This design was run with modified .lib files in place of the original ASAP7 PDK's. Gate delays, capacitances and power were changed (see the excerpt below), so these are not the results of the original ASAP7. The PDK's .lef, .gds and wire RC files are unchanged.

`src/rtl/rx_data_sequencer.sv`:
```
`default_nettype none
// +----------------------------------------------------------------------------+
// | Module   : rx_data_sequencer                                               |
// | Desc     : Receive packet sequencer: PID check, payload capture, length    |
// |            and CRC16 residue check, hold-until-ack handshake.              |
// |            Optional idle timeout enabled by defining RX_SEQ_TIMEOUT_EN.    |
// | Revision : 1.0  initial release                                            |
// +----------------------------------------------------------------------------+
module rx_data_sequencer #(
    parameter int PAYLOAD_BITS   = 64,
    parameter int TIMEOUT_CYCLES = 255
) (
    input  logic                    clock,
    input  logic                    reset,
    input  logic                    sop,
    input  logic                    bit_valid,
    input  logic                    in_bit,
    input  logic                    eop,
    input  logic [15:0]             crc_residue,
    input  logic                    pkt_ack,
    output logic                    crc_do,
    output logic                    crc_clr,
    output logic [3:0]              pid,
    output logic [PAYLOAD_BITS-1:0] data,
    output logic                    pkt_valid,
    output logic                    pkt_err,
    output logic [2:0]              err_code
);

    localparam int c_BUF_W = PAYLOAD_BITS + 16;
    localparam int c_CNT_W = $clog2(PAYLOAD_BITS + 18);
    localparam logic [c_CNT_W-1:0] c_CNT_FULL = c_CNT_W'(PAYLOAD_BITS + 16);
    localparam logic [c_CNT_W-1:0] c_CNT_SAT  = c_CNT_W'(PAYLOAD_BITS + 17);
    localparam logic [15:0]        c_CRC_GOOD = 16'h800D;

    localparam logic [2:0] c_S_IDLE  = 3'd0;
    localparam logic [2:0] c_S_PID   = 3'd1;
    localparam logic [2:0] c_S_DATA  = 3'd2;
    localparam logic [2:0] c_S_CHECK = 3'd3;
    localparam logic [2:0] c_S_HOLD  = 3'd4;
    localparam logic [2:0] c_S_DRAIN = 3'd5;

    localparam logic [2:0] c_ERR_NONE    = 3'd0;
    localparam logic [2:0] c_ERR_PID     = 3'd1;
    localparam logic [2:0] c_ERR_LEN     = 3'd2;
    localparam logic [2:0] c_ERR_CRC     = 3'd3;
    localparam logic [2:0] c_ERR_OVERRUN = 3'd4;
    localparam logic [2:0] c_ERR_TIMEOUT = 3'd5;

    logic [2:0]              r_state;
    logic [2:0]              r_state_next;
    logic [6:0]              r_pid_sr;
    logic [2:0]              r_pid_cnt;
    logic [3:0]              r_pid_nib;
    logic [c_BUF_W-1:0]      r_buf;
    logic [c_CNT_W-1:0]      r_bit_cnt;
    logic [2:0]              r_drain_code;
    logic [3:0]              r_pid;
    logic [PAYLOAD_BITS-1:0] r_data;
    logic                    r_pkt_err;
    logic [2:0]              r_err_code;

    logic [7:0] w_pid_byte;
    logic       w_pid_done;
    logic       w_pid_ok;
    logic       w_timeout;
    logic       w_err_fire;
    logic [2:0] w_err_code;
    logic       w_load_hold;

    assign w_pid_byte = {in_bit, r_pid_sr};
    assign w_pid_done = (r_state == c_S_PID) && bit_valid && !sop && (r_pid_cnt == 3'd7);
    assign w_pid_ok   = (w_pid_byte[3:0] == ~w_pid_byte[7:4]);

`ifdef RX_SEQ_TIMEOUT_EN
    localparam int c_TO_W = $clog2(TIMEOUT_CYCLES + 1);
    logic [c_TO_W-1:0] r_idle_cnt;
    logic              w_rx_busy;

    assign w_rx_busy = (r_state == c_S_PID) || (r_state == c_S_DATA);
    // Fires on the TIMEOUT_CYCLES-th consecutive cycle without a bit.
    assign w_timeout = w_rx_busy && !bit_valid && (r_idle_cnt == c_TO_W'(TIMEOUT_CYCLES - 1));

    always_ff @(posedge clock or posedge reset) begin
        if (reset) begin
            r_idle_cnt <= '0;
        end else if (w_rx_busy && !bit_valid && !crc_clr && !w_timeout) begin
            r_idle_cnt <= r_idle_cnt + c_TO_W'(1);
        end else begin
            r_idle_cnt <= '0;
        end
    end
`else
    // Always false; TIMEOUT_CYCLES only matters when the idle counter exists.
    assign w_timeout = (TIMEOUT_CYCLES < 0);
`endif

    always_ff @(posedge clock or posedge reset) begin
        if (reset) begin
            r_state <= c_S_IDLE;
        end else begin
            r_state <= r_state_next;
        end
    end

    always_comb begin
        r_state_next = r_state;
        case (r_state)
            c_S_IDLE: begin
                if (sop) r_state_next = c_S_PID;
            end
            c_S_PID: begin
                if (sop)             r_state_next = c_S_PID;
                else if (w_timeout)  r_state_next = c_S_IDLE;
                else if (w_pid_done) r_state_next = w_pid_ok ? c_S_DATA : c_S_DRAIN;
            end
            c_S_DATA: begin
                if (sop)            r_state_next = c_S_PID;
                else if (eop)       r_state_next = c_S_CHECK;
                else if (w_timeout) r_state_next = c_S_IDLE;
            end
            c_S_CHECK: begin
                if (sop) r_state_next = c_S_PID;
                else if ((r_bit_cnt == c_CNT_FULL) && (crc_residue == c_CRC_GOOD))
                    r_state_next = c_S_HOLD;
                else
                    r_state_next = c_S_IDLE;
            end
            c_S_HOLD: begin
                if (pkt_ack) r_state_next = sop ? c_S_PID : c_S_IDLE;
            end
            c_S_DRAIN: begin
                if (eop) r_state_next = c_S_IDLE;
            end
            default: r_state_next = c_S_IDLE;
        endcase
    end

    always_comb begin
        crc_do      = 1'b0;
        crc_clr     = 1'b0;
        pkt_valid   = 1'b0;
        w_err_fire  = 1'b0;
        w_err_code  = c_ERR_NONE;
        w_load_hold = 1'b0;
        case (r_state)
            c_S_IDLE: crc_clr = sop;
            c_S_PID: begin
                if (sop) begin
                    crc_clr    = 1'b1;
                    w_err_fire = 1'b1;
                    w_err_code = c_ERR_LEN;
                end else if (w_timeout) begin
                    w_err_fire = 1'b1;
                    w_err_code = c_ERR_TIMEOUT;
                end
            end
            c_S_DATA: begin
                crc_do = bit_valid;
                if (sop) begin
                    crc_clr    = 1'b1;
                    w_err_fire = 1'b1;
                    w_err_code = c_ERR_LEN;
                end else if (!eop && w_timeout) begin
                    w_err_fire = 1'b1;
                    w_err_code = c_ERR_TIMEOUT;
                end
            end
            c_S_CHECK: begin
                w_err_fire = 1'b1;
                if (sop) begin
                    crc_clr    = 1'b1;
                    w_err_code = c_ERR_LEN;
                end else if (r_bit_cnt != c_CNT_FULL) begin
                    w_err_code = c_ERR_LEN;
                end else if (crc_residue != c_CRC_GOOD) begin
                    w_err_code = c_ERR_CRC;
                end else begin
                    w_err_fire  = 1'b0;
                    w_load_hold = 1'b1;
                end
            end
            c_S_HOLD: begin
                pkt_valid = 1'b1;
                if (sop && pkt_ack) begin
                    crc_clr = 1'b1;
                end else if (sop) begin
                    w_err_fire = 1'b1;
                    w_err_code = c_ERR_OVERRUN;
                end
            end
            c_S_DRAIN: begin
                if (eop) begin
                    w_err_fire = 1'b1;
                    w_err_code = r_drain_code;
                end
            end
            default: ;
        endcase
    end

    always_ff @(posedge clock or posedge reset) begin
        if (reset) begin
            r_pid_sr     <= '0;
            r_pid_cnt    <= '0;
            r_pid_nib    <= '0;
            r_buf        <= '0;
            r_bit_cnt    <= '0;
            r_drain_code <= c_ERR_NONE;
            r_pid        <= '0;
            r_data       <= '0;
            r_pkt_err    <= 1'b0;
            r_err_code   <= c_ERR_NONE;
        end else begin
            r_pkt_err <= w_err_fire;
            if (w_err_fire) r_err_code <= w_err_code;

            // A new packet start always restarts both bit counters.
            if (crc_clr) begin
                r_pid_cnt <= '0;
                r_bit_cnt <= '0;
            end else begin
                if ((r_state == c_S_PID) && bit_valid) begin
                    r_pid_sr  <= w_pid_byte[7:1];
                    r_pid_cnt <= r_pid_cnt + 3'd1;
                end
                if (crc_do) begin
                    r_buf <= {in_bit, r_buf[c_BUF_W-1:1]};
                    if (r_bit_cnt != c_CNT_SAT) r_bit_cnt <= r_bit_cnt + c_CNT_W'(1);
                end
            end

            if (w_pid_done) begin
                r_pid_nib <= w_pid_byte[3:0];
                if (!w_pid_ok) r_drain_code <= c_ERR_PID;
            end

            if (w_load_hold) begin
                r_pid  <= r_pid_nib;
                r_data <= r_buf[PAYLOAD_BITS-1:0];
            end
        end
    end

    assign pid      = r_pid;
    assign data     = r_data;
    assign pkt_err  = r_pkt_err;
    assign err_code = r_err_code;

endmodule
`default_nettype wire

```
`config.mk`:
```
export PLATFORM = asap7
export DESIGN_NAME = rx_data_sequencer
export DESIGN_NICKNAME = d
export VERILOG_FILES = /design/src/rtl/rx_data_sequencer.sv
export SDC_FILE = /design/constraint.sdc
export NUM_CORES = 1
export LEC_CHECK = 0
export BC_NLDM_LIB_FILES = /design/modified/asap7sc7p5t_AO_RVT_FF_nldm_211120.lib /design/modified/asap7sc7p5t_INVBUF_RVT_FF_nldm_220122.lib /design/modified/asap7sc7p5t_OA_RVT_FF_nldm_211120.lib /design/modified/asap7sc7p5t_SIMPLE_RVT_FF_nldm_211120.lib /design/modified/asap7sc7p5t_SEQ_RVT_FF_nldm_220123.lib
export BUFFER_PORTS_ARGS = -buffer_cell BUFx2_ASAP7_75t_R
export CAP_MARGIN = 20
export CORE_UTILIZATION = 53
export CORNER = BC
export CTS_CLUSTER_SIZE = 10
export DETAILED_ROUTE_END_ITERATION = 16
export PLACE_DENSITY = 0.78
export SLEW_MARGIN = 20
export SYNTH_ARGS = -nofsm -noshare
export SYNTH_HDL_FRONTEND = slang
export SYNTH_SLANG_ARGS = --single-unit
```
`constraint.sdc`:
```
# times in ps, capacitances in fF
create_clock -name clock -period 170 [get_ports clock]
set_clock_uncertainty 5 [all_clocks]
set_input_delay 0 -clock clock [delete_from_list [all_inputs] [get_ports clock]]
set_output_delay 0 -clock clock [all_outputs]
set_load 3 [all_outputs]
```
`asap7_excerpts/config.mk`:
```
# From asap7/config.mk (excerpt)
# The design's config.mk overrides what is set with ?=.
export DONT_USE_CELLS          = *x1p*_ASAP7* *xp*_ASAP7*
export DONT_USE_CELLS          += SDF* ICG*
export IO_PLACER_H             ?= M4
export IO_PLACER_V             ?= M5
export PLACE_DENSITY ?= 0.60
export MIN_ROUTING_LAYER       ?= M2
export MIN_CLK_ROUTING_LAYER   ?= M4
export MAX_ROUTING_LAYER       ?= M7
```
`asap7_excerpts/tech.lef`:
```
# From asap7/lef/asap7_tech_1x_201209.lef (excerpt)
LAYER M1
  TYPE ROUTING ;
  DIRECTION VERTICAL ;
  PITCH 0.036 ;
  WIDTH 0.018 ;
END M1
LAYER M2
  TYPE ROUTING ;
  DIRECTION HORIZONTAL ;
  WIDTH 0.018 ;
  PITCH 0.045 0.036 ;
END M2
LAYER M3
  TYPE ROUTING ;
  DIRECTION VERTICAL ;
  PITCH 0.036 ;
  WIDTH 0.018 ;
END M3
LAYER M4
  TYPE ROUTING ;
  DIRECTION HORIZONTAL ;
  PITCH 0.048 ;
  WIDTH 0.024 ;
END M4
LAYER M5
  TYPE ROUTING ;
  DIRECTION VERTICAL ;
  PITCH 0.048 ;
  WIDTH 0.024 ;
END M5
LAYER M6
  TYPE ROUTING ;
  DIRECTION HORIZONTAL ;
  PITCH 0.064 ;
  WIDTH 0.032 ;
END M6
LAYER M7
  TYPE ROUTING ;
  DIRECTION VERTICAL ;
  PITCH 0.064 ;
  WIDTH 0.032 ;
  TYPE ROUTING ;
  DIRECTION VERTICAL ;
END M7
# From asap7/lef/asap7sc7p5t_28_R_1x_220121a.lef (excerpt)
SITE asap7sc7p5t
  CLASS CORE ;
  SIZE 0.054 BY 0.270 ;
END asap7sc7p5t
```
`asap7_excerpts/setRC.tcl`:
```
# From asap7/setRC.tcl (excerpt)
# kohm/um and fF/um, for estimates until the routed wires are extracted.
set_layer_rc -layer M2 -resistance 4.62311E-02 -capacitance 1.84542E-01
set_layer_rc -layer M3 -resistance 3.63251E-02 -capacitance 1.53955E-01
set_layer_rc -layer M4 -resistance 2.03083E-02 -capacitance 1.89434E-01
set_layer_rc -layer M5 -resistance 1.93005E-02 -capacitance 1.71593E-01
set_layer_rc -layer M6 -resistance 1.18619E-02 -capacitance 1.76146E-01
set_layer_rc -layer M7 -resistance 1.25311E-02 -capacitance 1.47030E-01
set_wire_rc -signal -resistance 3.23151E-02 -capacitance 1.73323E-01
set_wire_rc -clock -resistance 5.13971E-02 -capacitance 1.44549E-01
```
`asap7_excerpts/modified/cells.lib`:
```
/* Modified .lib (not the original ASAP7 values) */
/* Excerpt of the modified library that the flow read. It holds, for a selection of cell families,
   the type with the most total area after synthesis (run 1). Some cells of the worst setup path
   after layout (run 1) are included. Some of that path's arcs have their delay table, with only the
   index points near the path's slews and loads. Of an arc's conditions, only those that set its
   delay on the path are kept. The other tables are samples, cut to their first index points. All
   files have the units and conditions of the first. Everything else is left out. */
/* /design/modified/asap7sc7p5t_AO_RVT_FF_nldm_211120.lib (modified) */
library (asap7sc7p5t_AO_RVT_FF_nldm_211120) {
  delay_model : table_lookup;
  capacitive_load_unit (1,ff);
  leakage_power_unit : "1pW";
  time_unit : "1ps";
  voltage_unit : "1V";
  input_threshold_pct_fall : 50;
  input_threshold_pct_rise : 50;
  nom_voltage : 0.77;
  output_threshold_pct_fall : 50;
  output_threshold_pct_rise : 50;
  slew_lower_threshold_pct_fall : 10;
  slew_lower_threshold_pct_rise : 10;
  slew_upper_threshold_pct_fall : 90;
  slew_upper_threshold_pct_rise : 90;
  lu_table_template (delay_template_7x7_x1) {
    variable_1 : input_net_transition;
    variable_2 : total_output_net_capacitance;
  }
  power_lut_template (power_template_7x7_x1) {
    variable_1 : input_transition_time;
    variable_2 : total_output_net_capacitance;
  }
  cell (AOI21x1_ASAP7_75t_R) {
    area : 0.11664;
    leakage_power () {
      value : 62.2103;
    }
    pin (Y) {
      direction : output;
      function : "(!A1 * !B) + (!A2 * !B)";
      max_capacitance : 23.04;
      timing () {
        related_pin : "B";
        timing_sense : negative_unate;
        timing_type : combinational;
        when : "(A1 * !A2)";
        cell_rise (delay_template_7x7_x1) {
          index_1 ("5, 10");
          index_2 ("0.72, 1.44, 2.88");
          values ( \
            "7.49851, 9.37559, 13.0967", \
            "8.95414, 10.853, 14.5519" \
          );
        }
      }
      internal_power () {
        related_pin : "B";
        when : "(!A1 * !A2)";
        rise_power (power_template_7x7_x1) {
          index_1 ("5, 10");
          index_2 ("0.36, 0.72");
          values ( \
            "0.331296, 0.336174", \
            "0.325721, 0.328427" \
          );
        }
      }
    }
    pin (A1) {
      direction : input;
      capacitance : 1.06622;
    }
    pin (A2) {
      direction : input;
      capacitance : 0.937202;
    }
    pin (B) {
      direction : input;
      capacitance : 1.06779;
    }
  }
}
/* /design/modified/asap7sc7p5t_INVBUF_RVT_FF_nldm_220122.lib (modified) */
library (asap7sc7p5t_INVBUF_RVT_FF_nldm_211120) {
  lu_table_template (delay_template_7x7_x1) {
    variable_1 : input_net_transition;
    variable_2 : total_output_net_capacitance;
  }
  cell (BUFx2_ASAP7_75t_R) {
    area : 0.0729;
    leakage_power () {
      value : 41.7497;
    }
    pin (Y) {
      direction : output;
      function : "A";
      max_capacitance : 92.16;
    }
    pin (A) {
      direction : input;
      capacitance : 0.594353;
    }
  }
  cell (BUFx3_ASAP7_75t_R) {
    area : 0.08748;
    pin (Y) {
      direction : output;
      function : "A";
      max_capacitance : 92.16;
      timing () {
        related_pin : "A";
        timing_sense : positive_unate;
        timing_type : combinational;
        cell_rise (delay_template_7x7_x1) {
          index_1 ("5, 10, 20");
          index_2 ("2.88, 5.76, 11.52");
          values ( \
            "8.62595, 10.5095, 13.9641", \
            "9.60544, 11.4819, 14.9315", \
            "11.3718, 13.2564, 16.678" \
          );
        }
      }
    }
    pin (A) {
      direction : input;
      capacitance : 0.714318;
    }
  }
  cell (BUFx6f_ASAP7_75t_R) {
    area : 0.1458;
    pin (Y) {
      direction : output;
      function : "A";
      max_capacitance : 184.32;
      timing () {
        related_pin : "A";
        timing_sense : positive_unate;
        timing_type : combinational;
        cell_rise (delay_template_7x7_x1) {
          index_1 ("10, 20");
          index_2 ("2.88, 5.76, 11.52");
          values ( \
            "8.29088, 9.38945, 11.2822", \
            "9.93876, 11.0501, 12.9511" \
          );
        }
        cell_fall (delay_template_7x7_x1) {
          index_1 ("20, 40");
          index_2 ("23.04, 46.08");
          values ( \
            "16.6689, 22.6933", \
            "19.747, 25.7925" \
          );
        }
      }
    }
    pin (A) {
      direction : input;
      capacitance : 1.37315;
    }
  }
  cell (INVx1_ASAP7_75t_R) {
    area : 0.04374;
    leakage_power () {
      value : 28.3761;
    }
    pin (Y) {
      direction : output;
      function : "!A";
      max_capacitance : 46.08;
      timing () {
        related_pin : "A";
        timing_sense : negative_unate;
        timing_type : combinational;
        cell_rise (delay_template_7x7_x1) {
          index_1 ("5, 10");
          index_2 ("0.72, 1.44, 2.88");
          values ( \
            "3.03736, 4.19227, 6.45377", \
            "3.90171, 5.17572, 7.42704" \
          );
        }
      }
    }
    pin (A) {
      direction : input;
      capacitance : 0.724739;
    }
  }
}
/* /design/modified/asap7sc7p5t_OA_RVT_FF_nldm_211120.lib (modified) */
library (asap7sc7p5t_OA_RVT_FF_nldm_211120) {
  lu_table_template (delay_template_7x7_x1) {
    variable_1 : input_net_transition;
    variable_2 : total_output_net_capacitance;
  }
  power_lut_template (power_template_7x7_x1) {
    variable_1 : input_transition_time;
    variable_2 : total_output_net_capacitance;
  }
  cell (OA21x2_ASAP7_75t_R) {
    area : 0.10206;
    leakage_power () {
      value : 104.186;
    }
    pin (Y) {
      direction : output;
      function : "(A1 * B) + (A2 * B)";
      max_capacitance : 92.16;
      internal_power () {
        related_pin : "B";
        when : "(!A1 * A2)";
        rise_power (power_template_7x7_x1) {
          index_1 ("5, 10");
          index_2 ("1.44, 2.88");
          values ( \
            "0.296274, 0.309985", \
            "0.288223, 0.301024" \
          );
        }
      }
    }
    pin (A1) {
      direction : input;
      capacitance : 0.649275;
    }
    pin (A2) {
      direction : input;
      capacitance : 0.680915;
    }
    pin (B) {
      direction : input;
      capacitance : 0.668137;
    }
  }
  cell (OAI21x1_ASAP7_75t_R) {
    area : 0.11664;
    pin (Y) {
      direction : output;
      function : "(!A1 * !A2) + (!B)";
      max_capacitance : 46.08;
      timing () {
        related_pin : "A2";
        timing_sense : negative_unate;
        timing_type : combinational;
        cell_fall (delay_template_7x7_x1) {
          index_1 ("5, 10");
          index_2 ("5.76, 11.52");
          values ( \
            "11.4037, 19.4368", \
            "12.1304, 20.1566" \
          );
        }
      }
    }
    pin (A1) {
      direction : input;
      capacitance : 1.30117;
    }
    pin (A2) {
      direction : input;
      capacitance : 1.13287;
    }
    pin (B) {
      direction : input;
      capacitance : 1.44783;
    }
  }
}
/* /design/modified/asap7sc7p5t_SIMPLE_RVT_FF_nldm_211120.lib (modified) */
library (asap7sc7p5t_SIMPLE_RVT_FF_nldm_250407) {
  lu_table_template (delay_template_7x7) {
    variable_1 : input_net_transition;
    variable_2 : total_output_net_capacitance;
  }
  cell (AND3x1_ASAP7_75t_R) {
    area : 0.08748;
    cell_leakage_power : 58.0341;
    leakage_power () {
      value : 58.0341;
    }
    pin (Y) {
      direction : output;
      function : "(A * B * C)";
      max_capacitance : 46.08;
      timing () {
        related_pin : "C";
        timing_sense : positive_unate;
        timing_type : combinational;
        cell_fall (delay_template_7x7) {
          index_1 ("40, 80");
          index_2 ("0.72, 1.44");
          values ( \
            "16.8076, 18.5339", \
            "21.4436, 23.2772" \
          );
        }
      }
    }
    pin (A) {
      direction : input;
      capacitance : 0.666388;
    }
    pin (B) {
      direction : input;
      capacitance : 0.624696;
    }
    pin (C) {
      direction : input;
      capacitance : 0.658325;
    }
  }
  cell (NAND2x1_ASAP7_75t_R) {
    area : 0.08748;
    cell_leakage_power : 35.7812;
    leakage_power () {
      value : 35.7812;
    }
    pin (Y) {
      direction : output;
      function : "(!A) + (!B)";
      max_capacitance : 46.08;
      timing () {
        related_pin : "A";
        timing_sense : negative_unate;
        timing_type : combinational;
        cell_rise (delay_template_7x7) {
          index_1 ("5, 10");
          index_2 ("0.72, 1.44, 2.88");
          values ( \
            "4.57541, 5.75675, 8.05309", \
            "5.54245, 6.73084, 9.04281" \
          );
        }
      }
    }
    pin (A) {
      direction : input;
      capacitance : 0.863184;
    }
    pin (B) {
      direction : input;
      capacitance : 0.86444;
    }
  }
  cell (NOR2x1_ASAP7_75t_R) {
    area : 0.08748;
    cell_leakage_power : 19.2666;
    leakage_power () {
      value : 19.2666;
    }
    pin (Y) {
      direction : output;
      function : "(!A * !B)";
      max_capacitance : 46.08;
      timing () {
        related_pin : "A";
        timing_sense : negative_unate;
        timing_type : combinational;
        cell_rise (delay_template_7x7) {
          index_1 ("5, 10");
          index_2 ("0.72, 1.44");
          values ( \
            "3.91273, 5.00209", \
            "4.61554, 5.73967" \
          );
        }
      }
    }
    pin (A) {
      direction : input;
      capacitance : 0.849763;
    }
    pin (B) {
      direction : input;
      capacitance : 0.861268;
    }
  }
  cell (OR4x1_ASAP7_75t_R) {
    area : 0.10206;
    cell_leakage_power : 47.8031;
    leakage_power () {
      value : 47.8031;
    }
    pin (Y) {
      direction : output;
      function : "(A) + (B) + (C) + (D)";
      max_capacitance : 46.08;
      timing () {
        related_pin : "A";
        timing_sense : positive_unate;
        timing_type : combinational;
        cell_rise (delay_template_7x7) {
          index_1 ("5, 10");
          index_2 ("0.72, 1.44");
          values ( \
            "8.25666, 9.96144", \
            "9.4364, 11.1432" \
          );
        }
      }
    }
    pin (A) {
      direction : input;
      capacitance : 0.683207;
    }
    pin (B) {
      direction : input;
      capacitance : 0.638191;
    }
    pin (C) {
      direction : input;
      capacitance : 0.636827;
    }
    pin (D) {
      direction : input;
      capacitance : 0.655661;
    }
  }
  cell (TIEHIx1_ASAP7_75t_R) {
    area : 0.04374;
    cell_leakage_power : 0.44972;
    leakage_power () {
      value : 0.44972;
    }
    pin (H) {
      direction : output;
      function : "1";
    }
  }
  cell (XOR2x2_ASAP7_75t_R) {
    area : 0.16038;
    cell_leakage_power : 72.5512;
    leakage_power () {
      value : 72.5512;
    }
    pin (Y) {
      direction : output;
      function : "(A * !B) + (!A * B)";
      max_capacitance : 92.16;
      timing () {
        related_pin : "A";
        timing_sense : non_unate;
        timing_type : combinational;
        cell_rise (delay_template_7x7) {
          index_1 ("5, 10");
          index_2 ("1.44, 2.88");
          values ( \
            "15.4908, 17.2245", \
            "16.4748, 18.2112" \
          );
        }
      }
    }
    pin (A) {
      direction : input;
      capacitance : 0.965951;
    }
    pin (B) {
      direction : input;
      capacitance : 1.04929;
    }
  }
}
/* /design/modified/asap7sc7p5t_SEQ_RVT_FF_nldm_220123.lib (modified) */
library (asap7sc7p5t_SEQ_RVT_FF_nldm_220123) {
  lu_table_template (delay_template_7x7) {
    variable_1 : input_net_transition;
    variable_2 : total_output_net_capacitance;
  }
  power_lut_template (passive_power_template_7x1) {
    variable_1 : input_transition_time;
  }
  cell (DFFASRHQNx1_ASAP7_75t_R) {
    area : 0.37908;
    leakage_power () {
      value : 133.47;
    }
    pin (QN) {
      direction : output;
      function : "IQN";
      max_capacitance : 46.08;
      timing () {
        related_pin : "CLK";
        timing_sense : non_unate;
        timing_type : rising_edge;
        cell_rise (delay_template_7x7) {
          index_1 ("5, 10");
          index_2 ("0.72, 1.44, 2.88, 5.76");
          values ( \
            "31.0329, 33.9997, 38.8965, 47.0261", \
            "32.3056, 35.2808, 40.1801, 48.3079" \
          );
        }
      }
    }
    pin (CLK) {
      direction : input;
      capacitance : 0.4629;
      internal_power () {
        when : "(!D * !RESETN * !SETN * !QN)";
        rise_power (passive_power_template_7x1) {
          index_1 ("5, 10");
          values ( \
            "0.43485, 0.428558" \
          );
        }
      }
    }
    pin (D) {
      direction : input;
      capacitance : 0.573555;
    }
    pin (RESETN) {
      direction : input;
      capacitance : 0.738676;
    }
    pin (SETN) {
      direction : input;
      capacitance : 1.0713;
    }
    ff (IQN,IQNN) {
      clear : "!SETN";
      clocked_on : "CLK";
      next_state : "!D";
      preset : "!RESETN";
    }
  }
}
```
Results with the modified .lib:
* Cells and area after synthesis (run 1), for the excerpt's cell types
** Cells by type
- DFFASRHQNx1 :: number 177, total area 67.097 sq um
- AOI21x1 :: number 149, total area 17.379 sq um
- OA21x2 :: number 82, total area 8.369 sq um
- AND3x1 :: number 88, total area 7.698 sq um
- INVx1 :: number 96, total area 4.199 sq um
- BUFx2 :: number 49, total area 3.572 sq um
- NAND2x1 :: number 23, total area 2.012 sq um
- OR4x1 :: number 12, total area 1.225 sq um
- OAI21x1 :: number 8, total area 0.933 sq um
- XOR2x2 :: number 4, total area 0.642 sq um
- NOR2x1 :: number 6, total area 0.525 sq um
- BUFx6f :: number 3, total area 0.437 sq um
- BUFx3 :: number 2, total area 0.175 sq um
- TIEHIx1 :: number 1, total area 0.044 sq um
- types not in the excerpt (18) :: number 44, total area 5.001 sq um
- all cells :: number 744, total area 119.308 sq um

* Slew, load and delay along the final worst setup path (run 1)
With extracted wires. A load is pins plus wire; the timer also models wire resistance, so a delay can differ from the table's value at that load.
** Start of the path
- Path type :: register -> register
- Launch clock arrival :: 39.1 ps
** Arcs
- DFFASRHQNx1 :: arc CLK -> QN, edges rise -> rise, wire delay to the input 0.0 ps, input transition 8.8 ps, fanout 1, output load 1.60 fF, cell delay 35.4 ps, output arrival 74.5 ps
- BUFx6f :: arc A -> Y, edges rise -> rise, wire delay to the input 0.2 ps, input transition 16.4 ps, fanout 4, output load 3.05 fF, cell delay 9.3 ps, output arrival 84.0 ps
- BUFx3 :: arc A -> Y, edges rise -> rise, wire delay to the input 0.2 ps, input transition 4.4 ps, fanout 5, output load 3.77 fF, cell delay 8.9 ps, output arrival 93.1 ps
- AND3x1 :: arc B -> Y, edges rise -> rise, wire delay to the input 0.5 ps, input transition 7.4 ps, fanout 1, output load 1.19 fF, cell delay 15.9 ps, output arrival 109.5 ps
- OAI21x1 :: arc A2 -> Y, edges rise -> fall, wire delay to the input 0.1 ps, input transition 9.9 ps, fanout 8, output load 9.05 fF, cell delay 16.1 ps, output arrival 125.6 ps
- BUFx6f :: arc A -> Y, edges fall -> fall, wire delay to the input 0.8 ps, input transition 32.9 ps, fanout 41, output load 32.73 fF, cell delay 14.6 ps, output arrival 141.1 ps
- AND3x1 :: arc C -> Y, edges fall -> fall, wire delay to the input 16.9 ps, input transition 55.2 ps, fanout 1, output load 1.25 fF, cell delay 19.8 ps, output arrival 177.8 ps
- AOI21x1 :: arc B -> Y, edges fall -> rise, wire delay to the input 0.1 ps, input transition 8.2 ps, fanout 1, output load 0.78 fF, cell delay 8.6 ps, output arrival 186.5 ps
** At the end point
- Data arrival time :: 186.6 ps
- Required time :: 191.1 ps
- Slack :: 4.5 ps

Results with the modified .lib:
==> results of run 1 <==
[path summary, 6_finish.rpt]
check	from	endpoint	slack, ps	cells past startpoint
hold reg to reg	err_code[1]	err_code[1]	26	1
setup reg to reg	r_state[0]	r_buf[49]	5	7
hold / removal	reset	r_buf[50]	2	8
min in group clock	crc_residue[13]	data[19]	3	6
setup / recovery	r_state[0]	r_buf[49]	5	7
max in group asynchronous	reset	r_bit_cnt[4]	117	8
[critical path, delay by kind of cell, from the launching register on]
family	cells	cell delay (ps)
DFF	1	35
buffers and inverters	3	33
and+or+nand+nor	2	36
AOI/OAI and AO/OA	2	25
[area by class of cell]
type | instances | area [um2]
Clock inverter | 14 | 1.72
Clock buffer | 17 | 3.37
Multi-Input combinational cell | 412 | 43.2
Tap cell | 110 | 3.21
Timing Repair Buffer | 174 | 15.0
Inverter | 97 | 4.29
Fill cell | 1126 | 76.5
Sequential cell | 177 | 67.1
Tie cell | 177 | 7.74
[where the power goes]
part	internal (uW)	switching, uW
sequential	1860	56.4
combinational	323	353
clock	619	627
total	2800	1040
[through the flow]
stage               setup slack, ps  utilization, %  cell area, um2
floorplan                      2.27               -             127
global placement               8.94            61.8             137
detailed placement             6.18            61.8             137
CTS                            2.59            65.5             145
global route                   1.65            65.5             146
finish                         4.54            65.5             146
[registers in the layout, summed over array words and instances (netlist names), 4 cells and up]
name       cells
r_buf         80
data          64
r_bit_cnt      7
r_pid_sr       7
pid            4
r_pid_nib      4
[logic make-up after synthesis]
family	Yosys count	share of synthesized area, %
compound gates	249	23.4
buf+inv	154	7.61
other cells	1	0.0367
simple gates	157	12.0
xor+xnor	6	0.807
flops	177	56.2
[synthesized netlist by cell type, drive strengths merged]
library cell  count
TIEHI             1
NAND3             1
INV              97
OR2               3
OA21             82
AO21              3
AO221             1
AOI21           149
XOR2              4
OA211             3
AND3             88
AO22              1
DFFASRHQN       177
OR3               8
NOR2              7
NAND2            23
BUF              57
OR5               4
AO32              1
XNOR2             2
AND2              7
OR4              12
AND5              3
AOI211            1
OAI21             8
AND4              1
[layer usage]
metal / GRT usage [%] / up-vias / share of wire (%)
M1: - / 2936 / -
M2: 22.9 / 4573 / 37
M3: 18.3 / 497 / 51
M4: 2.82 / 67 / 10
M5: 1.89 / 0 / 2.3
M6: 0 / 0 / 0
M7: 0 / - / 0
[what timing repair did]
item / in CTS / in global routing
hold buffers: 36 / 0
endpoints found under the hold margin: 135 / 0
resized for setup: 3 / 4
endpoints found under the setup margin: 1 / 4
setup buffers: 2 / 0
pin swaps: 1 / 2
gates cloned: 0 / 1
==> results by stage, run 1 <==
Yosys:
- By area the synthesized netlist is led by DFFASRHQNx1, AOI21x1, OA21x2, AND3x1, INVx1.
- Synthesis inferred 177 register bits.
- Counting distinct cell types in the post-synthesis netlist gives 32.
- The top cell type's share of synthesized area is 56.2%.
- For this run, the number of Yosys warnings is 1.
- The synthesized netlist occupies a cell area of 119 um2.
- The synthesized area per cell is 0.160 um2.
- The cell count after synthesis came out at 744.
- For this run, the register share of the synthesized area comes to 56.2%.
- Summed over all instances, the cell type with the most area after synthesis is DFFASRHQNx1.

Power and ir drop:
- In this run the static leakage power is 0.0615 uW.
- Dividing total power by cell area gives a power density of 26400 nW/um2.
- Power comes to 3840 uW.
- The worst-case IR drop observed on VDD is 0.0102 V.

Setup path:
- The required arrival time at the worst endpoint is 191 ps.
- The critical path goes through BUFx6f > BUFx3 > AND3x1 > OAI21x1 > BUFx6f > AND3x1 > AOI21x1.
- STA classifies the critical path endpoint as a flop.
- The biggest fanout along the worst timing path is 41.
- For the worst setup path, the data arrival time is 187 ps.
- The kind of critical path is reg -> reg.
- The peak per-stage delay on the critical path is 35 ps.
- The largest individual stage delay along the critical path comes from the cell DFFASRHQNx1.
- STA classifies the critical path startpoint as a flop.

STA:
- Dividing the final minimum period by the clock period gives 97.3%.
- Final hold analysis gives a worst-case slack of 1.94 ps.
- The worst pin sits at a relative slew slack of 64.0%.
- The final hold violation count is 0.
- At the pin with the least slew margin, the transition time is 115 ps.
- The final-report setup violation count is 0.
- The routed design could run at a clock period as short as 165 ps.
- Static timing analysis puts the maximum clock frequency at 6040 MHz.
- In the final timing run, aggregate negative setup slack is 0 ps.
- The number of slew-limit violations in the final report is 0.
- Setup repair after global routing left no endpoint under its margin.

GRT:
- Global routing used 9.29% of the available tracks across all layers.
- The number of global-route vias before repair is 7220.
- The global-route wire length before repair is 3.54 mm.
- Summed over all layers, the global routing overflow is 0.
- Entering global routing, the biggest net connects 71 pins.

Routing:
- In the detailed route, the total length drawn on M3 is 1.10 mm.
- The total routed wirelength is 2.18 mm.
- The via-per-instance ratio is 6.85.
- The via count is 8073.
- The number of DRC violations after detailed-routing iteration 0 is 243.
- After detailed routing, the M4 layer carries 226 um of wire.
- The number of remaining DRC errors is 0.
- Dividing the detail-routed wire length by the instance count gives 1.85 um.
- The total iterations of the first detailed-routing run is 4.
- In the final routing, the length of wire on M2 measures 804 um.
- The post-detailed-route count of antenna-violating nets is 0.

Clock network:
- TritonCTS built the clock tree.
- The H-tree was split into 4 levels.
- The cell sitting at the root of the clock tree is a BUFx4.
- After clock tree synthesis, the clock-pin slew on the worst setup and hold paths is 13 ps.
- The clock tree buffer depth is 2.
- Counting every sink on the clock net gives 177.
- The clock reaches the later pin of the worst-skew pair after 41 ps.
- The number of buffers added by the clock tree synthesis step is 17.

Floorplanning:
- The die span in y is 17.0 um.
- The total core area is 222 um2.
- For this configuration, the core starts out at a cell density of 53.7%.
- The die covers 289 um2.
- The floorplan row count is 55.
- The boundary pin count is 98.
- The die is 17.0 um wide.

Place:
- The final RePlAce weighted congestion is 0.545.
- The estimated wirelength of the detail-placed design is 1.45 mm.
- The post-placement cell count is 1108.
- Port buffering added 97 buffers.

Cells and area:
- Cells with a size suffix above 1 make up 29.2% of the layout.
- The finished layout holds 1178 standard cells, fillers aside.
- The final layout contains 1079 nets.
- Relative to the synthesized area, the layout overhead comes to 22.0%.
- The library cells used most frequently in the layout, excluding fill and tap cells, are DFFASRHQNx1, TIEHIx1, AOI21x1, BUFx2, INVx1.
- The final antenna diode count is 0.

Run:
- Across the run, the number of max-cap violations was 0.

Min path:
- The path category of the worst min-delay check is in -> async.

Outcome:
- The flow ran to the end, and the final reports show no timing, DRC or antenna violations.
Note: power is estimated with default switching activity, not from simulation.
==> run 2, diff against run 1 <==
Settings changed: ABC_AREA set to 1, CORE_UTILIZATION 53 to 54, PLACE_DENSITY 0.78 to 0.79.
Results with the modified .lib:
==> run 2 against run 1 <==
  * Sequential power up 52%
  * Via count shrank 4.2%
  * Setup slack improved by 2.5 ps
  * Critical path depth rose by 6
  * Clock power about the same
  * Wire length fell by 10%
  * Largest cell class unchanged
  * First-iteration DRC count shrank 14%
  * Critical path type unchanged
==> results by stage, run 2 <==
Yosys:
- The top cell type's share of synthesized area is 54.7% (-1.5 points).
- The dominant synthesized flop cell is DFFASRHQNx1.
- The synthesized area per cell came to 0.142 um2 (-11%).
- The area of the mapped netlist was 123 um2 (+2.8%).
- The cell count after synthesis is 861 (+16%).
- The synthesized design spends more area on one cell type than any other, namely DFFASRHQNx1.
- The fraction of the yosys area taken by sequential cells is 54.7% (-1.5 points).
- The count of unique library cells instantiated by Yosys came to 25 (-22%).
- The share of async-settable or async-resettable flops after synthesis came to 100% (unchanged).
- The total of warnings raised by yosys is 1 (unchanged).
- The library cell with the highest instance count after synthesis is INVx1.
- The number of synthesized register bits is 177 (unchanged).
- By count the netlist is led by INVx1, DFFASRHQNx1, NOR2x1.
- By area the synthesized netlist is led by DFFASRHQNx1, NOR2x1, NAND2x1, INVx1, OA21x2.

Clock network:
- The clock tree from TritonCTS is done.
- The number of sinks driven by the clock tree is 177 (unchanged).
- The H-tree depth was 4 (unchanged).
- The clock latency reported for the late side of the worst-skew pair is 43 ps (+2 ps).
- The number of instances resized during post-cts repair was 0 (-3).
- The number of buffers added by the clock tree synthesis step is 17 (unchanged).
- The clock tree buffer depth is 2 (unchanged).
- The clock root buffer is BUFx4.
- The clock-pin slew on the worst setup and hold paths came to 10 ps (-3 ps).

Setup path:
- The required arrival time at the worst endpoint is 191 ps (about the same).
- In this run the critical register-to-register path is captured at r_state[2].
- The worst reg2reg path depth was 13 (+6).
- The type of element launching the critical path is a flop.
- The kind of critical path is reg -> reg.
- The critical register-to-register path startpoint is r_state[0].
- The minimum setup slack among reg-to-reg paths is 7 ps (+2 ps).
- The worst setup path is captured at a flop.
- The arrival time of data at the critical path endpoint is 184 ps (-3 ps).
- The biggest fanout along the worst timing path is 5 (-88%).

STA:
- Setup repair after global routing left no endpoint under its margin.
- The time the worst path needs with I/O delays and setup is 163 ps (-2.45 ps).
- The transition time at the pin with the least slew margin is 105 ps (-9.79 ps).
- The final hold violation count is 0 (unchanged).
- The number of slew-limit violations in the final report is 0 (unchanged).
- The final cycle utilization of the critical path came to 95.9% (-1.4 points).
- The fmax is 6130 MHz (+1.5%).
- The tightest hold margin is 1.03 ps (-0.909 ps).
- The final-report setup violation count is 0 (unchanged).
- The sum of negative setup slack came to 0 ps (unchanged).
- The remaining max-slew budget at the tightest pin was 67.1% (+3.1 points).

Cells and area:
- The utilization after layout is 67.2% (+1.7 points).
- The most frequent standard cell in the layout excluding fill and tap cells is INVx1.
- The number of nets at the end of the flow is 1222 (+13%).
- Compared with the post-synthesis result, the final layout area differs by 22.2%.
- The flip-flop count of the largest register, all copies and words added is 80 (unchanged).
- The cell area after layout is 150 um2 (+2.9%).
- The final antenna diode count is 0 (unchanged).
- In the layout the commonest cells are INVx1, DFFASRHQNx1, TIEHIx1, BUFx2, NOR2x1.
- The fraction of final layout cells with drive strength greater than 1 is 27.4% (-1.8 points).
- The largest register by flop count is r_buf.

Place:
- The instance area after placement is 140 um2 (+2.3%).
- The estimated wirelength of the detail-placed design is 1.36 mm (-6.4%).
- The count of buffers from port buffering is 97 (unchanged).
- The final RePlAce weighted congestion is 0.554 (+1.6%).

Floorplanning:
- The boundary pin count is 98 (unchanged).
- The die span in y is 17.1 um (+0.39%).
- The effective utilization at floorplan is 55.0% (+1.3 points).
- The area of the die is 291 um2 (+0.79%).
- The total core area is 223 um2 (+0.36%).
- The floorplan row count is 55 (unchanged).
- The horizontal extent of the die is 17.1 um (+0.39%).

Routing:
- The via count is 7731 (-4.2%).
- The post-detailed-route count of antenna-violating nets is 0 (unchanged).
- The via-per-instance ratio is 5.85 (-15%).
- The average routed wire per standard cell came to 1.49 um (-20%).
- The total iterations of the first detailed-routing run came to 3 (-1).
- The total routed wirelength came to 1.97 mm (-10%).
- The number of DRC violations after detailed-routing iteration 0 is 209 (-14%).
- The number of remaining DRC errors is 0 (unchanged).

GRT:
- The pin count of the biggest net entering global routing is 45 (-37%).
- The number of global-route vias before repair was 7214 (-0.083%).
- The total routing usage reported by global routing was 8.57% (-0.72 points).
- The global-route wire length before repair is 3.30 mm (-6.7%).
- The aggregate global routing overflow is 0 (unchanged).

Outcome:
- The flow ran to the end, and the final reports show no timing, DRC or antenna violations.

Run:
- The number of max-cap violations is 0 (unchanged).

Power and ir drop:
- The leakage power figure came to 0.0517 uW (-16%).
- The largest vdd supply drop came to 0.0112 V (+9.9%).
- The total power density per cell area came to 38300 nW/um2 (+45%).

Min path:
- For hold timing, the worst endpoint is r_bit_cnt[2].
- The count of cells along the worst hold path is 9.
- The startpoint identified for the worst hold timing path is pkt_ack.
- The path category of the worst min-delay check is in -> reg.
run 2: cell count changes after synthesis, moves of 59 or more:
| cell | delta |
|---|---|
| AND3x1 | -86 |
| NAND2x1 | +95 |
| AO21x1 | +59 |
| AOI21x1 | -143 |
| INVx1 | +87 |
| NOR2x1 | +129 |
run 2: layout make-up:
type                       instances  area, um2
clock buffer                      18       3.44
timing repair buffer             179       14.5
sequential                       177       67.1
tie                              177       7.74
multi-input combinational        463       44.2
tap                              110       3.21
fill                            1158       73.1
inverter                         184       8.09
clock inverter                    14       1.53
run 2: worst max-delay path, cell delays in order, from the launching register on:
cell and delay, ps:
DFFASRHQNx1 46, INVx1 13, NAND2x1 9, NOR2x1 8
OAI21x1 4, BUFx2 9, AOI21x1 6, BUFx2 9
NOR2x1 3, BUFx2 10, NOR2x1 4, BUFx2 8
NOR2x1 3, BUFx2 7
run 2: worst max-delay path by stage:
stage	from	end	slack (ps)	depth (start not counted)
after detailed placement	r_bit_cnt[2]	data[28]	19	7
after global routing	r_state[1]	crc_clr	3	6
after CTS	r_state[1]	crc_clr	9	6
after global placement	r_state[1]	r_buf[34]	24	6
final	r_state[0]	r_state[2]	7	13
after floorplan	r_state[2]	r_buf[18]	28	8
run 2: kinds of logic (layout without fill, tap and decap cells):
kind of cell | count (synthesis) | in the layout | share of synthesized area, %
simple gates | 274 | 274 | 20.3
buf+inv | 220 | 395 | 9.27
compound gates | 180 | 180 | 14.5
flops | 177 | 177 | 54.7
xor+xnor | 9 | 9 | 1.18
other cells | 1 | 177 | 0.0357
run 2: metrics by stage:
stage               power (uW)  worst slack [ps]  instances
CTS                       5750              9.33       1322
detailed placement        4380              19.3       1230
finish                    5730              6.99       1322
global route              5890              2.79       1322
global placement          4360              24.5       1230
floorplan                 4210              28.2       1037
run 2: what timing repair did:
action | in CTS | in global routing
hold buffers | 60 | 0
hold endpoints to repair | 85 | 0
setup buffers | 0 | 0
run 2: layer usage:
layer  routed length (um)  track usage, %  vias up
M1                      -               -     3069
M2                    741            20.3     4181
M3                    991            17.3      400
M4                    168            2.51       81
M5                     64            2.16        0
M6                      0               0        0
M7                      0               0        -
run 2: power by group:
group	switching, uW	internal [uW]	leakage (uW)	total (uW)
Sequential	298	2620	0.0148	2920
Combinational	750	813	0.0345	1560
Clock	623	629	0.00244	1250
Total	1670	4060	0.0517	5730
==> run 3, diff against run 2 <==
Settings changed: ABC_AREA 1 to unset, BUFFER_PORTS_ARGS -buffer_cell BUFx2_ASAP7_75t_R to -buffer_cell BUFx3_ASAP7_75t_R, CORE_UTILIZATION 54 to 53, PLACE_DENSITY 0.79 to 0.78.
Results with the modified .lib:
==> run 3 against run 2 <==
  * Clock power barely moved
  * Maximum frequency fell by 2.7%
  * Critical path depth fell by 6
  * Power fell by 33%
  * Largest cell class unchanged
  * First-iteration DRC count fell by 37%
  * Sequential power fell by 34%
  * Design area fell by 1.8%
  * Core utilization fell by 0.95 points
  * Register-to-register slack got worse by 4 ps
  * Critical path type unchanged
==> results by stage, run 3 (same netlist as run 1, synthesis figures left out) <==
Outcome:
- The run finished with clean final reports.

Setup path:
- The required arrival time at the worst endpoint came to 200 ps (+9 ps).
- The kind of cell with the highest combined delay on the critical path is simple AND/OR/NAND/NOR gates.
- The buffers plus inverters on the worst setup path is 4 (-2).
- The type of element launching the critical path is a flop.
- The worst setup path is captured at a flop.
- The peak per-stage delay on the critical path is 37 ps (-9 ps).
- The most numerous cell on the critical path is BUFx6f.
- The number of cells on the critical path is 7 (-6).
- The arrival time of data at the critical path endpoint is 198 ps (+14 ps).
- The biggest fanout along the worst timing path is 50 (+45).
- The kind of critical path is reg -> reg.
- Among all stages on the critical path, the largest delay is contributed by DFFASRHQNx1.
- The worst reg2reg path depth was 7 (-6).
- Walking the worst path, the cells encountered are BUFx6f > INVx1 > OR4x1 > INVx2 > BUFx6f > AND3x1 > AOI21x1.

Power and ir drop:
- The leakage power figure came to 0.0638 uW (+23%).
- The largest vdd supply drop was 0.0101 V (-9.5%).
- The total power density per cell area is 26200 nW/um2 (-31%).

Routing:
- The routed length on M3 came to 1.08 mm (+9.2%).
- The post-detailed-route count of antenna-violating nets is 0 (unchanged).
- The average routed wire per standard cell is 1.82 um (+23%).
- The total iterations of the first detailed-routing run is 4 (+1).
- The total routed wirelength is 2.17 mm (+10%).
- The M4 layer wire length in the routed design is 229 um (+36%).
- The detailed-routing wirelength on M2 is 795 um (+7.3%).
- The via-per-instance ratio came to 6.78 (+16%).
- The number of remaining DRC errors is 0 (unchanged).
- The number of DRC violations after detailed-routing iteration 0 was 132 (-37%).
- The via count is 8049 (+4.1%).

Clock network:
- TritonCTS built the clock tree.
- The clock root buffer is BUFx4.
- The number of sinks driven by the clock tree is 177 (unchanged).
- The H-tree depth is 4 (unchanged).
- The number of buffers added by the clock tree synthesis step is 17 (unchanged).
- The clock-pin slew on the worst setup and hold paths is 10 ps (about the same).
- The clock latency reported for the late side of the worst-skew pair is 41 ps (-2 ps).
- The clock tree buffer depth is 2 (unchanged).

Cells and area:
- The filler cell count in the final layout came to 1098 (-5.2%).
- More flip-flops sit in one register than any other, and that register is r_buf.
- Leaving out fill and tap cells, the most frequent cells in the layout are DFFASRHQNx1, TIEHIx1, AOI21x1, BUFx3, INVx1.
- The layout overhead on the synthesized area is 23.4%.
- The fraction of final layout cells with drive strength greater than 1 is 29.9% (+2.5 points).
- The number of nets at the end of the flow is 1088 (-11%).
- The flip-flop count of the largest register, all copies and words added is 80 (unchanged).
- The utilization after layout came to 66.3% (-0.95 points).
- The final antenna diode count is 0 (unchanged).

Floorplanning:
- The area of the die was 289 um2 (-0.78%).
- The total core area is 222 um2 (-0.36%).
- The die span in y is 17.0 um (-0.39%).
- The horizontal extent of the die is 17.0 um (-0.39%).
- The effective utilization at floorplan is 53.7% (-1.3 points).
- The floorplan row count is 55 (unchanged).
- The boundary pin count is 98 (unchanged).

Place:
- The placement-stage worst setup slack is 5.28 ps (-14.0 ps).
- The estimated wirelength of the detail-placed design came to 1.46 mm (+7.2%).
- The count of buffers from port buffering is 97 (unchanged).
- The final RePlAce weighted congestion came to 0.540 (-2.5%).

GRT:
- The aggregate global routing overflow was 0 (unchanged).
- The total routing usage reported by global routing is 9.42% (+0.85 points).
- The pin count of the biggest net entering global routing came to 71 (+58%).
- The number of global-route vias before repair came to 7456 (+3.4%).
- The global-route wire length before repair came to 3.61 mm (+9.4%).

STA:
- The final worst slack was 2.53 ps (-4.46 ps).
- The time the worst path needs with I/O delays and setup is 167 ps (+4.46 ps).
- The final cycle utilization of the critical path came to 98.5% (+2.6 points).
- The number of slew-limit violations in the final report came to 0 (unchanged).
- The fmax is 5970 MHz (-2.7%).
- The remaining max-slew budget at the tightest pin is 74.9% (+7.8 points).
- The transition time at the pin with the least slew margin is 80.4 ps (-24.9 ps).
- The final-report setup violation count was 0 (unchanged).
- The final hold violation count was 0 (unchanged).
- The sum of negative setup slack came to 0 ps (unchanged).

Min path:
- The count of cells along the worst hold path is 6 (-3).
- The path category of the worst min-delay check is in -> reg.

Run:
- The number of max-cap violations was 0 (unchanged).
==> run 3: cell count changes in the layout (fill, tap and decap cells not counted), moves of 22 or more <==
cell and delta:
AOI21x1 +143, NOR2x1 -129, BUFx2 -119, BUFx3 +117, NAND2x1 -95, INVx1 -88
AND3x1 +86, AO21x1 -59, AO21x2 -22
==> run 3: final timing paths <==
path	to	start	slack, ps
max	r_buf[1]	r_state[0]	3
min	data[19]	crc_residue[13]	0.5
max reg2reg	r_buf[1]	r_state[0]	3
min reg2reg	err_code[1]	err_code[1]	27
max in group asynchronous	r_buf[31]	reset	120
min in group asynchronous	data[58]	reset	3
==> run 3: tightest hold or removal path, stage by stage <==
cell    delay, ps
BUFx3           6
OR4x1           9
OR4x1          11
BUFx2           9
NOR2x2          6
OA21x2         12
==> run 3: per-stage QoR <==
stage	cells	hold slack, ps	instance area, um2	power (uW)
after floorplan	920	-3.09	127	2480
after CTS	1183	0.193	147	3860
after global routing	1188	1.07	147	3950
after global placement	1112	5.89	139	2580
final	1188	0.539	147	3860
after detailed placement	1112	5.93	139	2580
==> run 3: area by class of cell <==
type	count	area [um2]	area share (%)
inverters	97	4.29	2.91
clock buffers	18	3.44	2.34
clock inverters	14	1.52	1.03
multi-input cells	412	43.2	29.3
repair buffers	183	16.7	11.4
flip-flops and latches	177	67.1	45.6
well taps	110	3.21	2.18
tie cells	177	7.74	5.26
==> run 3: report_power, final <==
part	switching (uW)	internal [uW]	leakage (uW)
Sequential	56.8	1860	0.0158
Clock	630	626	0.00244
Combinational	351	333	0.0455
Total	1040	2820	0.0638
==> run 3: what timing repair did <==
item,in CTS,in global routing
gates resized for setup,0,5
pin swaps,1,4
hold buffers,38,0
cloned,0,0
endpoints found under the hold margin,185,0
setup endpoints to repair,1,57
setup buffers,1,5
==> run 3: routing by layer <==
layer / vias up / global-route usage, % / share of wire (%)
M1: 2955 / - / -
M2: 4505 / 23.2 / 37
M3: 528 / 18.5 / 50
M4: 61 / 2.65 / 11
M5: 0 / 2.24 / 2.8
M6: 0 / 0 / 0
M7: - / 0 / 0
